## src/rtl/frame_addr_sweeper_if.sv

```systemverilog
// Issue/acknowledge link between the frame-address sweeper and the write_reg block.
// Handshake: the sweeper strobes en for one cycle with frameaddr valid; write_reg answers with a one-cycle flag.
interface frame_addr_sweeper_if;
  logic        en;
  logic        flag;
  logic [31:0] frameaddr;

  modport master (output en, output frameaddr, input flag);
  modport slave  (input en, input frameaddr, output flag);
endinterface

```

## src/rtl/frame_addr_sweeper.sv

```systemverilog
// Key-started sweep over a rectangle of configuration frames (minor fastest, then column, then row),
// issuing one write_reg request per frame with step mode, abort, flag timeout and frame counting.
module frame_addr_sweeper #(
  parameter logic [2:0] BLK_TYPE = 3'd0,
  parameter logic       TOP      = 1'b1,
  parameter int         ROW_LO   = 0,
  parameter int         ROW_HI   = 31,
  parameter int         COL_LO   = 0,
  parameter int         COL_HI   = 1023,
  parameter int         MINOR_LO = 0,
  parameter int         MINOR_HI = 127,
  parameter int         TIMEOUT  = 1023,
  parameter int         TO_W     = 10
) (
  input  logic                 clk,
  input  logic                 rst_n,
  input  logic                 start,
  input  logic                 abort,
  input  logic                 step_mode,
  input  logic                 step,
  frame_addr_sweeper_if.master wr,
  output logic                 busy,
  output logic                 done,
  output logic                 timeout_err,
  output logic [23:0]          frame_cnt,
  output logic [1:0]           state_dbg
);

  typedef enum logic [1:0] {S_IDLE = 2'd0, S_WAIT = 2'd1, S_HOLD = 2'd2} state_t;

  localparam logic [4:0]      R_LO    = 5'(ROW_LO);
  localparam logic [4:0]      R_HI    = 5'(ROW_HI);
  localparam logic [9:0]      C_LO    = 10'(COL_LO);
  localparam logic [9:0]      C_HI    = 10'(COL_HI);
  localparam logic [6:0]      M_LO    = 7'(MINOR_LO);
  localparam logic [6:0]      M_HI    = 7'(MINOR_HI);
  localparam logic [TO_W-1:0] TO_LAST = TO_W'(TIMEOUT - 1);

  state_t          state_q, state_d;
  logic [4:0]      row_q, row_d;
  logic [9:0]      col_q, col_d;
  logic [6:0]      minor_q, minor_d;
  logic            en_q, en_d;
  logic            busy_q, busy_d;
  logic            done_q, done_d;
  logic            terr_q, terr_d;
  logic [23:0]     cnt_q, cnt_d;
  logic [TO_W-1:0] to_q, to_d;
  logic            is_last;

  assign is_last = (row_q == R_HI) && (col_q == C_HI) && (minor_q == M_HI);

  always_comb begin
    state_d = state_q;
    row_d   = row_q;
    col_d   = col_q;
    minor_d = minor_q;
    en_d    = 1'b0;
    busy_d  = busy_q;
    done_d  = 1'b0;
    terr_d  = terr_q;
    cnt_d   = cnt_q;
    to_d    = to_q;
    case (state_q)
      S_IDLE: begin
        // abort wins over start; a stray flag here is deliberately ignored
        if (start && !abort) begin
          row_d   = R_LO;
          col_d   = C_LO;
          minor_d = M_LO;
          cnt_d   = 24'd0;
          terr_d  = 1'b0;
          en_d    = 1'b1;
          busy_d  = 1'b1;
          to_d    = '0;
          state_d = S_WAIT;
        end
      end
      S_WAIT: begin
        if (abort) begin
          busy_d  = 1'b0;
          state_d = S_IDLE;
        end else if (flag_in()) begin
          cnt_d = cnt_q + 24'd1;
          if (is_last) begin
            done_d  = 1'b1;
            busy_d  = 1'b0;
            state_d = S_IDLE;
          end else begin
            if (minor_q == M_HI) begin
              minor_d = M_LO;
              if (col_q == C_HI) begin
                col_d = C_LO;
                row_d = row_q + 5'd1;
              end else begin
                col_d = col_q + 10'd1;
              end
            end else begin
              minor_d = minor_q + 7'd1;
            end
            if (step_mode) begin
              state_d = S_HOLD;
            end else begin
              en_d = 1'b1;
              to_d = '0;
            end
          end
        end else if ((TIMEOUT != 0) && (to_q == TO_LAST)) begin
          terr_d  = 1'b1;
          busy_d  = 1'b0;
          state_d = S_IDLE;
        end else begin
          to_d = to_q + 1'b1;
        end
      end
      S_HOLD: begin
        // address was already advanced when the flag arrived
        if (abort) begin
          busy_d  = 1'b0;
          state_d = S_IDLE;
        end else if (step) begin
          en_d    = 1'b1;
          to_d    = '0;
          state_d = S_WAIT;
        end
      end
      default: state_d = S_IDLE;
    endcase
  end

  function automatic logic flag_in();
    return wr.flag;
  endfunction

  always_ff @(posedge clk or negedge rst_n) begin
    if (!rst_n) begin
      state_q <= S_IDLE;
      row_q   <= R_LO;
      col_q   <= C_LO;
      minor_q <= M_LO;
      en_q    <= 1'b0;
      busy_q  <= 1'b0;
      done_q  <= 1'b0;
      terr_q  <= 1'b0;
      cnt_q   <= 24'd0;
      to_q    <= '0;
    end else begin
      state_q <= state_d;
      row_q   <= row_d;
      col_q   <= col_d;
      minor_q <= minor_d;
      en_q    <= en_d;
      busy_q  <= busy_d;
      done_q  <= done_d;
      terr_q  <= terr_d;
      cnt_q   <= cnt_d;
      to_q    <= to_d;
    end
  end

  assign wr.en        = en_q;
  assign wr.frameaddr = {6'b0, BLK_TYPE, TOP, row_q, col_q, minor_q};
  assign busy         = busy_q;
  assign done         = done_q;
  assign timeout_err  = terr_q;
  assign frame_cnt    = cnt_q;
  assign state_dbg    = state_q;

endmodule
```

## src/flat_wrapper.sv

```systemverilog
// flat-port wrapper written by rule: the top's interface ports become plain ports
module frame_addr_sweeper_flat 
#(
  parameter logic [2:0] BLK_TYPE = 3'd0,
  parameter logic       TOP      = 1'b1,
  parameter int         ROW_LO   = 0,
  parameter int         ROW_HI   = 31,
  parameter int         COL_LO   = 0,
  parameter int         COL_HI   = 1023,
  parameter int         MINOR_LO = 0,
  parameter int         MINOR_HI = 127,
  parameter int         TIMEOUT  = 1023,
  parameter int         TO_W     = 10
)
  (clk, rst_n, start, abort, step_mode, step, busy, done, timeout_err, frame_cnt, state_dbg, wr_en, wr_frameaddr, wr_flag);
  frame_addr_sweeper_if wr_i ();
  input  logic clk;
  input  logic rst_n;
  input  logic start;
  input  logic abort;
  input  logic step_mode;
  input  logic step;
  output logic busy;
  output logic done;
  output logic timeout_err;
  output logic [23:0] frame_cnt;
  output logic [1:0] state_dbg;
  output wire logic [$bits(wr_i.en)-1:0] wr_en;
  output wire logic [$bits(wr_i.frameaddr)-1:0] wr_frameaddr;
  input wire logic [$bits(wr_i.flag)-1:0] wr_flag;
  assign wr_en = wr_i.en;
  assign wr_frameaddr = wr_i.frameaddr;
  assign wr_i.flag = wr_flag;
  frame_addr_sweeper #(.BLK_TYPE(BLK_TYPE), .TOP(TOP), .ROW_LO(ROW_LO), .ROW_HI(ROW_HI), .COL_LO(COL_LO), .COL_HI(COL_HI), .MINOR_LO(MINOR_LO), .MINOR_HI(MINOR_HI), .TIMEOUT(TIMEOUT), .TO_W(TO_W)) u_core (.clk(clk), .rst_n(rst_n), .start(start), .abort(abort), .step_mode(step_mode), .step(step), .wr(wr_i), .busy(busy), .done(done), .timeout_err(timeout_err), .frame_cnt(frame_cnt), .state_dbg(state_dbg));
endmodule
```

## config.mk

```make
export PLATFORM = asap7
export DESIGN_NAME = frame_addr_sweeper_flat
export DESIGN_NICKNAME = d
export VERILOG_FILES = /design/src/rtl/frame_addr_sweeper_if.sv /design/src/rtl/frame_addr_sweeper.sv /design/src/flat_wrapper.sv
export SDC_FILE = /design/constraint.sdc
export NUM_CORES = 1
export LEC_CHECK = 0
export ABC_AREA = 1
export BUFFER_PORTS_ARGS = -buffer_cell BUFx2_ASAP7_75t_R
export CAP_MARGIN = 5
export CORE_ASPECT_RATIO = 0.9
export CORE_MARGIN = 1.5
export CORE_UTILIZATION = 53
export CORNER = TC
export CTS_CLUSTER_SIZE = 10
export DETAILED_ROUTE_END_ITERATION = 10
export PLACE_DENSITY = 0.79
export SYNTH_ARGS = -nofsm -noshare
export SYNTH_HDL_FRONTEND = slang
export SYNTH_SLANG_ARGS = --single-unit
export TNS_END_PERCENT = 1
```

## constraint.sdc

```tcl
# times in ps, capacitances in fF
create_clock -name clk -period 310 [get_ports clk]
set_clock_uncertainty 15 [all_clocks]
set_input_delay 15.5 -clock clk [delete_from_list [all_inputs] [get_ports clk]]
set_output_delay 15.5 -clock clk [all_outputs]
set_load 2 [all_outputs]
```

After elaboration in Yosys (flattened, before gate mapping) --
Cells that the tools add are included.
Cells by class: $add $sub $neg 5, reductions and logical operators 15, mux-type cells 65, equal/unequal tests 24
Operators with widths (number):
- 10-bit 2-to-1 mux | 13
- 24-bit 2-to-1 mux | 3
- 24-bit one-hot mux with 2 select lines | 1
- 7-bit 2-to-1 mux | 5
- 5-bit 2-to-1 mux | 6
- 10-bit one-hot mux with 3 select lines | 1
- 24-bit by 1-bit adder with 24-bit output (second input constant) | 1
- 1-bit 2-to-1 mux | 21
- 10-bit by 1-bit adder with 10-bit output (second input constant) | 2
- 10-bit equality test (second input constant) | 2
- 10-bit one-hot mux with 2 select lines | 1
- 2-bit 2-to-1 mux | 8
- 5-bit AND reduction | 3
- 2-bit != test (second input constant) | 7
- 7-bit one-hot mux with 2 select lines | 1
- 3-bit != test (second input constant) | 4
- 5-bit one-hot mux with 2 select lines | 1
- 2-bit by 1-bit != test with 1-bit output (second input constant) | 4
- 4-bit by 3-bit != test with 1-bit output (second input constant) | 2
- 4-bit AND reduction | 2
- 8-bit AND reduction | 1
- 7-bit by 1-bit adder with 7-bit output (second input constant) | 1
- 7-bit equality test (second input constant) | 1
- 7-bit AND reduction | 1
- other kinds (14) | 17
Storage, ports and cells: flip-flop bits (word level) 62, logic and storage cells 119, output and inout bits 62, bits of input ports 7

Depth between registers and ports, before layout --
Gate-level depths: netlist (run 1).
word-level depth 7, gate-level depth with buffers 11, mapped depth without buffers 9

Worst setup path after synthesis (run 1) --
OpenSTA, ideal clock, no wires.
kind register to register, start point reg u_core.col_q[0], end point reg u_core.minor_q[2], slack -26.3 ps, stages on the path, launching flop included 11, path buffers 1, arrival time 293.3 ps, data required time 267.0 ps, setup time 28.0 ps, path through DFFASRHQNx1 -> NOR2x2 -> NAND2x2 -> NOR2x2 -> NAND2x2 -> NOR2x1 -> NAND2x1 -> AO21x1 -> BUFx4f -> NAND2x1 -> OAI21x1
On the way: cells in the longest elaborated chain, start to end 5
Ends and longest elaborated chain:
- start, declared | line frame_addr_sweeper.sv:41 | logic [9:0] col_q, col_d;
- start signal, assigned | line frame_addr_sweeper.sv:150 | col_q <= col_d;
- 10-bit equality test | line frame_addr_sweeper.sv:51 | assign is_last = (row_q == R_HI) && (col_q == C_HI) && (minor_q == M_HI);
- 1-bit logical AND (2 in a row) | line frame_addr_sweeper.sv:51
- 2-bit != test (no line)
- 5-bit AND reduction (no line)
- end signal, assigned | line frame_addr_sweeper.sv:151 | minor_q <= minor_d;
- end, declared | line frame_addr_sweeper.sv:42 | logic [6:0] minor_q, minor_d;
Every way passes these cells. A chain may end at the register's enable or synchronous reset.

Worst setup path after layout (run 1) --
start point reg u_core.state_q[0] (netlist: u_core.state_dbg[0]), end point reg u_core.cnt_q[8] (netlist: u_core.frame_cnt[8])
On the way: cells in the longest elaborated chain, start to end 3, elaborated cells between the ends (all ways) 8, those cells by class 4 x eq/ne; 1 x mux; 3 x reduce/logical
Ends and longest elaborated chain:
- start, declared | line frame_addr_sweeper.sv:39 | state_t state_q, state_d;
- start signal, assigned | line frame_addr_sweeper.sv:148 | state_q <= state_d;
- 2-bit by 1-bit equality test with 1-bit output or 2-bit logical NOT (tied branches) | line frame_addr_sweeper.sv:64 | case (state_q)
- 2-bit != test (no line) (tied with other cells)
- 4-bit AND reduction (no line)
- end signal, assigned | line frame_addr_sweeper.sv:156 | cnt_q <= cnt_d;
- end, declared | line frame_addr_sweeper.sv:47 | logic [23:0] cnt_q, cnt_d;
Several ways; a longest one is shown, not always the timed one.

==> summary.txt, run 1 <==
Logic synthesis
  • Ys async rst share: 100%
  • Most frequent cell after synthesis: INVx1
  • Most instantiated cells after synthesis: INVx1 (88), NAND2x1 (68), DFFASRHQNx1 (62), NOR2x1 (62), OAI21x1 (34)
  • Synth cell types: 32
  • Syn Area/Cell: 0.125 sq um
  • Top FF cell, synth: DFFASRHQNx1
  • Cell area after synthesis: 63.0 sq um
  • Largest cells by area after synthesis: DFFASRHQNx1 (37%), NAND2x1 (9.4%), NOR2x1 (8.6%)
  • #FFs+latches synth: 62
  • Area share of the largest cell type after synthesis: 37.3%
  • Synth warnings: 1
  • Top cell type by total area after synthesis: DFFASRHQNx1
  • Post-synthesis sequential area ratio: 37.3%
  • Post-Syn Instances: 503

STA
  • Final setup vio count: 0
  • Worst slew margin: 60.2%
  • Final min period: 305 ps
  • Max Clock Freq: 3280 MHz
  • Unrepaired setup endpoints after global routing: yes
  • Setup ws final: 5.35 ps
  • Period utilization: 98.3%
  • Slew at the pin closest to its max-slew limit: 127 ps
  • Fin. Hold Viols: 0
  • Max Transition Viols Final: 0

Placement
  • I/O Buffers: 58
  • Post-DP HPWL: 1040 um
  • Pre-CTS WS: -5.42 ps
  • Gpl congestion: 0.522
  • Placed Cells: 736

Floorplan
  • Die height: 13.3 um
  • Io pins: 69
  • Row Count: 37
  • Area of the core: 114 sq um
  • Chip Width: 14.5 um
  • Die area: 193 sq um
  • Starting Density: 55.1%

Clock network
  • CTS tree: done
  • H-Tree Depth: 3
  • Clock sinks: 62
  • Deepest clock path buffer count: 2
  • Clock root buffer master: BUFx4
  • Clk slew on worst S/H paths: 20 ps
  • TritonCTS Buffers: 9
  • Clock Latency Late Sink: 61 ps

Setup path
  • Reg-to-reg slack, setup: 5 ps
  • CP required: 338 ps
  • CP Launch Point: u_core.state_dbg[0]
  • Critical Path AT: 332 ps
  • Startpoint types: register
  • WS Path Type: reg2reg
  • Worst setup EP type: register
  • Worst r2r src: u_core.state_dbg[0]
  • Worst Path Max Fanout: 6

Global routing
  • First-pass GRT wire length: 2170 um
  • Vias in the first global route: 4,669
  • GR Util All Layers: 8.40%
  • Pin count of the biggest net entering global routing: 36
  • Grt ovf: 0

Final layout
  • Antenna cells: 0
  • Layout cell share with drive strength beyond 1: 29.6%
  • Area Growth Syn to Fin: 25.6%
  • Final Net Count: 700
  • Layout Cells excl Fill: 770

Power
  • Worst vdd ir: 3370 uV
  • P_leak: 64.1 nW
  • Power Dens Cells: 10,700 nW/um^2

Drt
  • Wire length per cell: 1.70 um
  • DRC errors left: 0
  • Vias per inst: 6.26
  • M4 wire length: 120 um
  • Total Wirelength: 1310 um
  • Routed Antenna Nets: 0
  • Wl on M2: 477 um
  • M3 WL: 684 um
  • Vias: 4,817
  • 1st-iter DRT viols: 151
  • Drt pass-1 iters: 3

Hold path
  • Worst Hold Class: in2reg
  • Hold path startpoint: step

Run status
  • Run status: finished clean

Flow run
  • Maxcap violations: 0
-- path summary, 6_finish.rpt --
kind	depth (start not counted)	endpoint
setup / recovery	9	u_core.frame_cnt[8]
hold / removal	5	u_core.state_dbg[1]
setup reg to reg	9	u_core.frame_cnt[8]
hold reg to reg	1	u_core.minor_q[4]
max in group asynchronous	5	u_core.frame_cnt[7]
min in group asynchronous	5	u_core.frame_cnt[0]
-- sequential cells by signal, indices dropped and copies added (netlist names) --
register	cells
u_core.timeout_err	1
u_core.to_q	10
u_core.row_q	5
u_core.state_dbg	2
u_core.wr.en	1
u_core.busy	1
u_core.frame_cnt	24
u_core.minor_q	7
u_core.col_q	10
u_core.done	1
-- timing repair --
action / 4_1_cts / 5_1_grt
setup endpoints to repair: 10 / 24
resized for setup: 1 / 6
endpoints found under the hold margin: 33 / 0
pin swaps: 0 / 6
setup buffers: 1 / 5
hold buffers: 13 / 0
cloned: 0 / 1
-- placed cells by master, fill, tap and decap left out, types with 2 or more instances in the layout --
| cell | count |
|---|---|
| AND2x2 | 19 |
| XOR2x2 | 6 |
| INVx1 | 84 |
| OR3x1 | 5 |
| TIEHIx1 | 63 |
| BUFx10 | 2 |
| NOR2x1 | 62 |
| NOR3x1 | 5 |
| OR4x1 | 2 |
| AND3x1 | 19 |
| TIELOx1 | 9 |
| AO21x1 | 28 |
| DFFASRHQNx1 | 62 |
| NOR2x2 | 2 |
| OA21x2 | 18 |
| BUFx6f | 7 |
| NAND3x1 | 17 |
| BUFx3 | 51 |
| BUFx4 | 9 |
| AND4x1 | 6 |
| INVx2 | 6 |
| OAI21x1 | 34 |
| AOI21x1 | 22 |
| NAND2x2 | 4 |
| BUFx2 | 74 |
| NAND2x1 | 67 |
| OAI22x1 | 3 |
| AO31x2 | 2 |
-- cells by family after synthesis --
logic type	Yosys count	synth area share [%]
buffers and inverters	112	9.21
other	2	0.139
DFF	62	37.3
and+or+nand+nor	212	32.8
xor gates and xnor gates	6	1.53
AOI/OAI and AO/OA	109	19.0
-- through the flow --
stage | setup TNS [ps] | hold WS (ps) | instance area, sq um | utilization [%] | power (mW)
after global placement | 0 | 26.8 | 75.6 | 66.1 | 0.644
after floorplan | -292 | -20.7 | 66.1 | - | 0.534
after CTS | 0 | 0.778 | 78.3 | 68.5 | 0.830
after detailed placement | -17.0 | 27.1 | 75.6 | 66.1 | 0.651
after global routing | -19.8 | 1.12 | 79.1 | 69.2 | 0.882
final | 0 | 2.17 | 79.1 | 69.2 | 0.846
-- area by class of cell --
type                            count  area (sq um)
Tap cell                           74          2.16
Fill cell                         636          35.3
Sequential cell                    62          23.5
Inverter                           91          4.10
Tie cell                           72          3.15
Timing Repair Buffer              130          10.7
Clock buffer                       14          1.65
Multi-Input combinational cell    327          33.8
-- worst max-delay path, cell delays in order (launching register included) --
cell         delay, ps
DFFASRHQNx1         74
INVx3               16
NAND2x2             15
NOR2x1              18
INVx1               11
AOI21x1             31
BUFx2               41
BUFx3               23
AO21x1              18
AND3x1              24
-- power by group --
group	switching [mW]	total (mW)	leakage [nW]	internal (mW)
combinational	0.258	0.435	53.0	0.176
clock	0.0806	0.177	2.06	0.0959
sequential	0.0320	0.234	9.01	0.202
total	0.371	0.846	64.1	0.474
-- per-layer routing --
metal  track usage, %  vias up  share of wire, %
M3               18.3      270                52
M6                  0        0                 0
M7                  0        -                 0
M2               18.6     2616                36
M5               1.40        0               1.8
M4               2.33       44               9.2
M1                  -     1887                 -
Power figures use the tool's default switching activity.
==> inputs of run 2 (changes only) <==
CORE_ASPECT_RATIO = 0.75   (was 0.9)
==> summary.txt, run 2 (synthesis gave the netlist of run 1 again) <==
Placement
  • Gpl congestion: 0.580 (+11%)
  • I/O Buffers: 58 (unchanged)
  • Post-DP HPWL: 995 um (-4.4%)

Floorplan
  • Starting Density: 54.8% (-0.31 points)
  • Chip Width: 15.6 um (+7.6%)
  • Area of the core: 115 sq um (+0.56%)
  • Die area: 194 sq um (+0.31%)
  • Die height: 12.4 um (-6.8%)
  • Io pins: 69 (unchanged)
  • Row Count: 34 (-8.1%)

Setup path
  • Worst r2r src: u_core.state_dbg[1]
  • Worst setup EP type: register
  • WS Path Type: reg2reg
  • Startpoint types: register
  • Worst Path Max Fanout: 6 (unchanged)
  • R2R cell count: 8 (-1)
  • Reg-to-reg endpoint: u_core.frame_cnt[9]
  • Reg-to-reg slack, setup: 3 ps (-2 ps)
  • Critical Path AT: 337 ps (+5 ps)
  • CP required: 340 ps (+3 ps)

STA
  • Unrepaired setup endpoints after global routing: yes
  • Slew at the pin closest to its max-slew limit: 115 ps (-12.5 ps)
  • Period utilization: 99.1% (+0.78 points)
  • Hold Slack: 3.10 ps (+0.927 ps)
  • Max Transition Viols Final: 0 (unchanged)
  • Max Clock Freq: 3260 MHz (-0.79%)
  • Worst slew margin: 64.1% (+3.9 points)
  • Final min period: 307 ps (+2.41 ps)
  • Fin. Hold Viols: 0 (unchanged)
  • Final setup vio count: 0 (unchanged)

Clock network
  • Clock root buffer master: BUFx4
  • Clk slew on worst S/H paths: 20 ps (about the same)
  • Clock sinks: 62 (unchanged)
  • TritonCTS Buffers: 9 (unchanged)
  • H-Tree Depth: 3 (unchanged)
  • CTS tree: done
  • Deepest clock path buffer count: 2 (unchanged)
  • Clock Latency Late Sink: 63 ps (+3 ps)

Final layout
  • Final Net Count: 709 (+1.3%)
  • Largest register FFs: 24 (unchanged)
  • Most common cell after layout, fill and taps aside: INVx1
  • Layout cell share with drive strength beyond 1: 30.6% (+0.95 points)
  • Most frequent cells in the layout: INVx1 (86), BUFx2 (73), NAND2x1 (67)
  • Area Growth Syn to Fin: 27.3%
  • Area of the multi-input gates: 33.9 sq um (+0.17%)
  • Register area: 23.5 sq um (unchanged)
  • FILL cells: 588 (-7.5%)
  • Antenna cells: 0 (unchanged)

Drt
  • Vias per inst: 6.34 (+1.4%)
  • Routed Antenna Nets: 0 (unchanged)
  • Wire length per cell: 1.70 um (about the same)
  • 1st-iter DRT viols: 101 (-33%)
  • M3 WL: 637 um (-6.9%)
  • M4 wire length: 152 um (+27%)
  • Drt pass-1 iters: 4 (+1)
  • Wl on M2: 491 um (+2.9%)
  • Total Wirelength: 1320 um (+0.61%)
  • DRC errors left: 0 (unchanged)
  • Vias: 4,916 (+2.1%)

Power
  • Gate power share: 51.9% (+0.5 points)
  • Power Total: 882 uW (+4.3%)
  • Psw: 385 uW (+3.7%)
  • Sequential share of power: 26.4% (-1.3 points)
  • P_leak: 66.1 nW (+3.1%)
  • Power Dens Cells: 11,000 nW/um^2 (+2.9%)
  • Clock power share: 21.7% (+0.8 points)
  • Internal Pwr Total: 497 uW (+4.8%)
  • Worst vdd ir: 3250 uV (-3.5%)
  • Sw Ratio: 43.7% (-0.24 points)

Global routing
  • GR Util All Layers: 8.27% (-0.13 points)
  • Vias in the first global route: 4,488 (-3.9%)
  • Grt ovf: 0 (unchanged)
  • Pin count of the biggest net entering global routing: 60 (+67%)
  • First-pass GRT wire length: 2100 um (-3.4%)

Hold path
  • Worst Hold Class: in2async

Run status
  • Run status: finished clean

Flow run
  • Maxcap violations: 0 (unchanged)
## run 2: what timing repair did
item                                    CTS  global route
hold buffers                             15             0
hold endpoints to repair                 73             0
pin swaps                                 0             8
endpoints found under the setup margin   14            29
cloned                                    0             2
setup buffers                             2            13
## run 2: power by group through the flow
| stage | Combinational, mW | Clock, mW | Sequential, mW |
|---|---|---|---|
| after floorplan | 0.291 | 0 | 0.243 |
| after global placement | 0.405 | 0 | 0.237 |
| after detailed placement | 0.412 | 0 | 0.238 |
| after CTS | 0.421 | 0.193 | 0.233 |
| after global routing | 0.480 | 0.202 | 0.235 |
| final | 0.458 | 0.191 | 0.233 |
## run 2: per-stage QoR
stage	setup slack, ps	cell area (sq um)	cells	util (%)	TNS (ps)
after floorplan	-19.3	66.1	573	-	-292
after global placement	0.942	75.3	727	65.4	0
after detailed placement	-3.70	75.3	727	65.4	-17.7
after CTS	-3.09	78.5	760	68.3	-3.09
after global routing	-7.57	80.2	775	69.8	-79.5
final	2.94	80.2	775	69.8	0
## run 2: how the worst max path moves through the flow
stage	depth (start not counted)	from	end
2_1_floorplan	10	u_core.col_q[0]	u_core.minor_q[2]
3_3_place_gp	10	u_core.col_q[7]	u_core.minor_q[6]
3_5_place_dp	10	u_core.col_q[7]	u_core.minor_q[6]
4_1_cts	10	u_core.state_dbg[0]	u_core.frame_cnt[12]
5_1_grt	9	u_core.state_dbg[0]	u_core.frame_cnt[12]
6_report	8	u_core.state_dbg[1]	u_core.frame_cnt[9]
## run 2: final cells by class
class,instances,area share (%)
Timing Repair Buffer,139,14.7
Tap cell,68,2.47
Tie cell,72,3.93
Multi-Input combinational cell,327,42.2
Clock inverter,2,0.182
Clock buffer,14,2.14
Sequential cell,62,29.3
Inverter,91,5.07
## run 2: metal layers
metal	up-vias	global-route usage (%)	share of wire [%]
M3	333	16.7	48
M1	1907	-	-
M2	2627	19.0	37
M5	0	1.92	2.6
M7	-	0	0
M6	0	0	0
M4	49	2.70	12
## run 2: critical path, stage by stage, from the launching register on
cell	delay, ps
DFFASRHQNx1	76
NAND2x2	33
NOR2x1	18
INVx1	14
AOI21x1	25
BUFx6f	31
NAND2x1	21
OR3x1	27
AND3x1	27
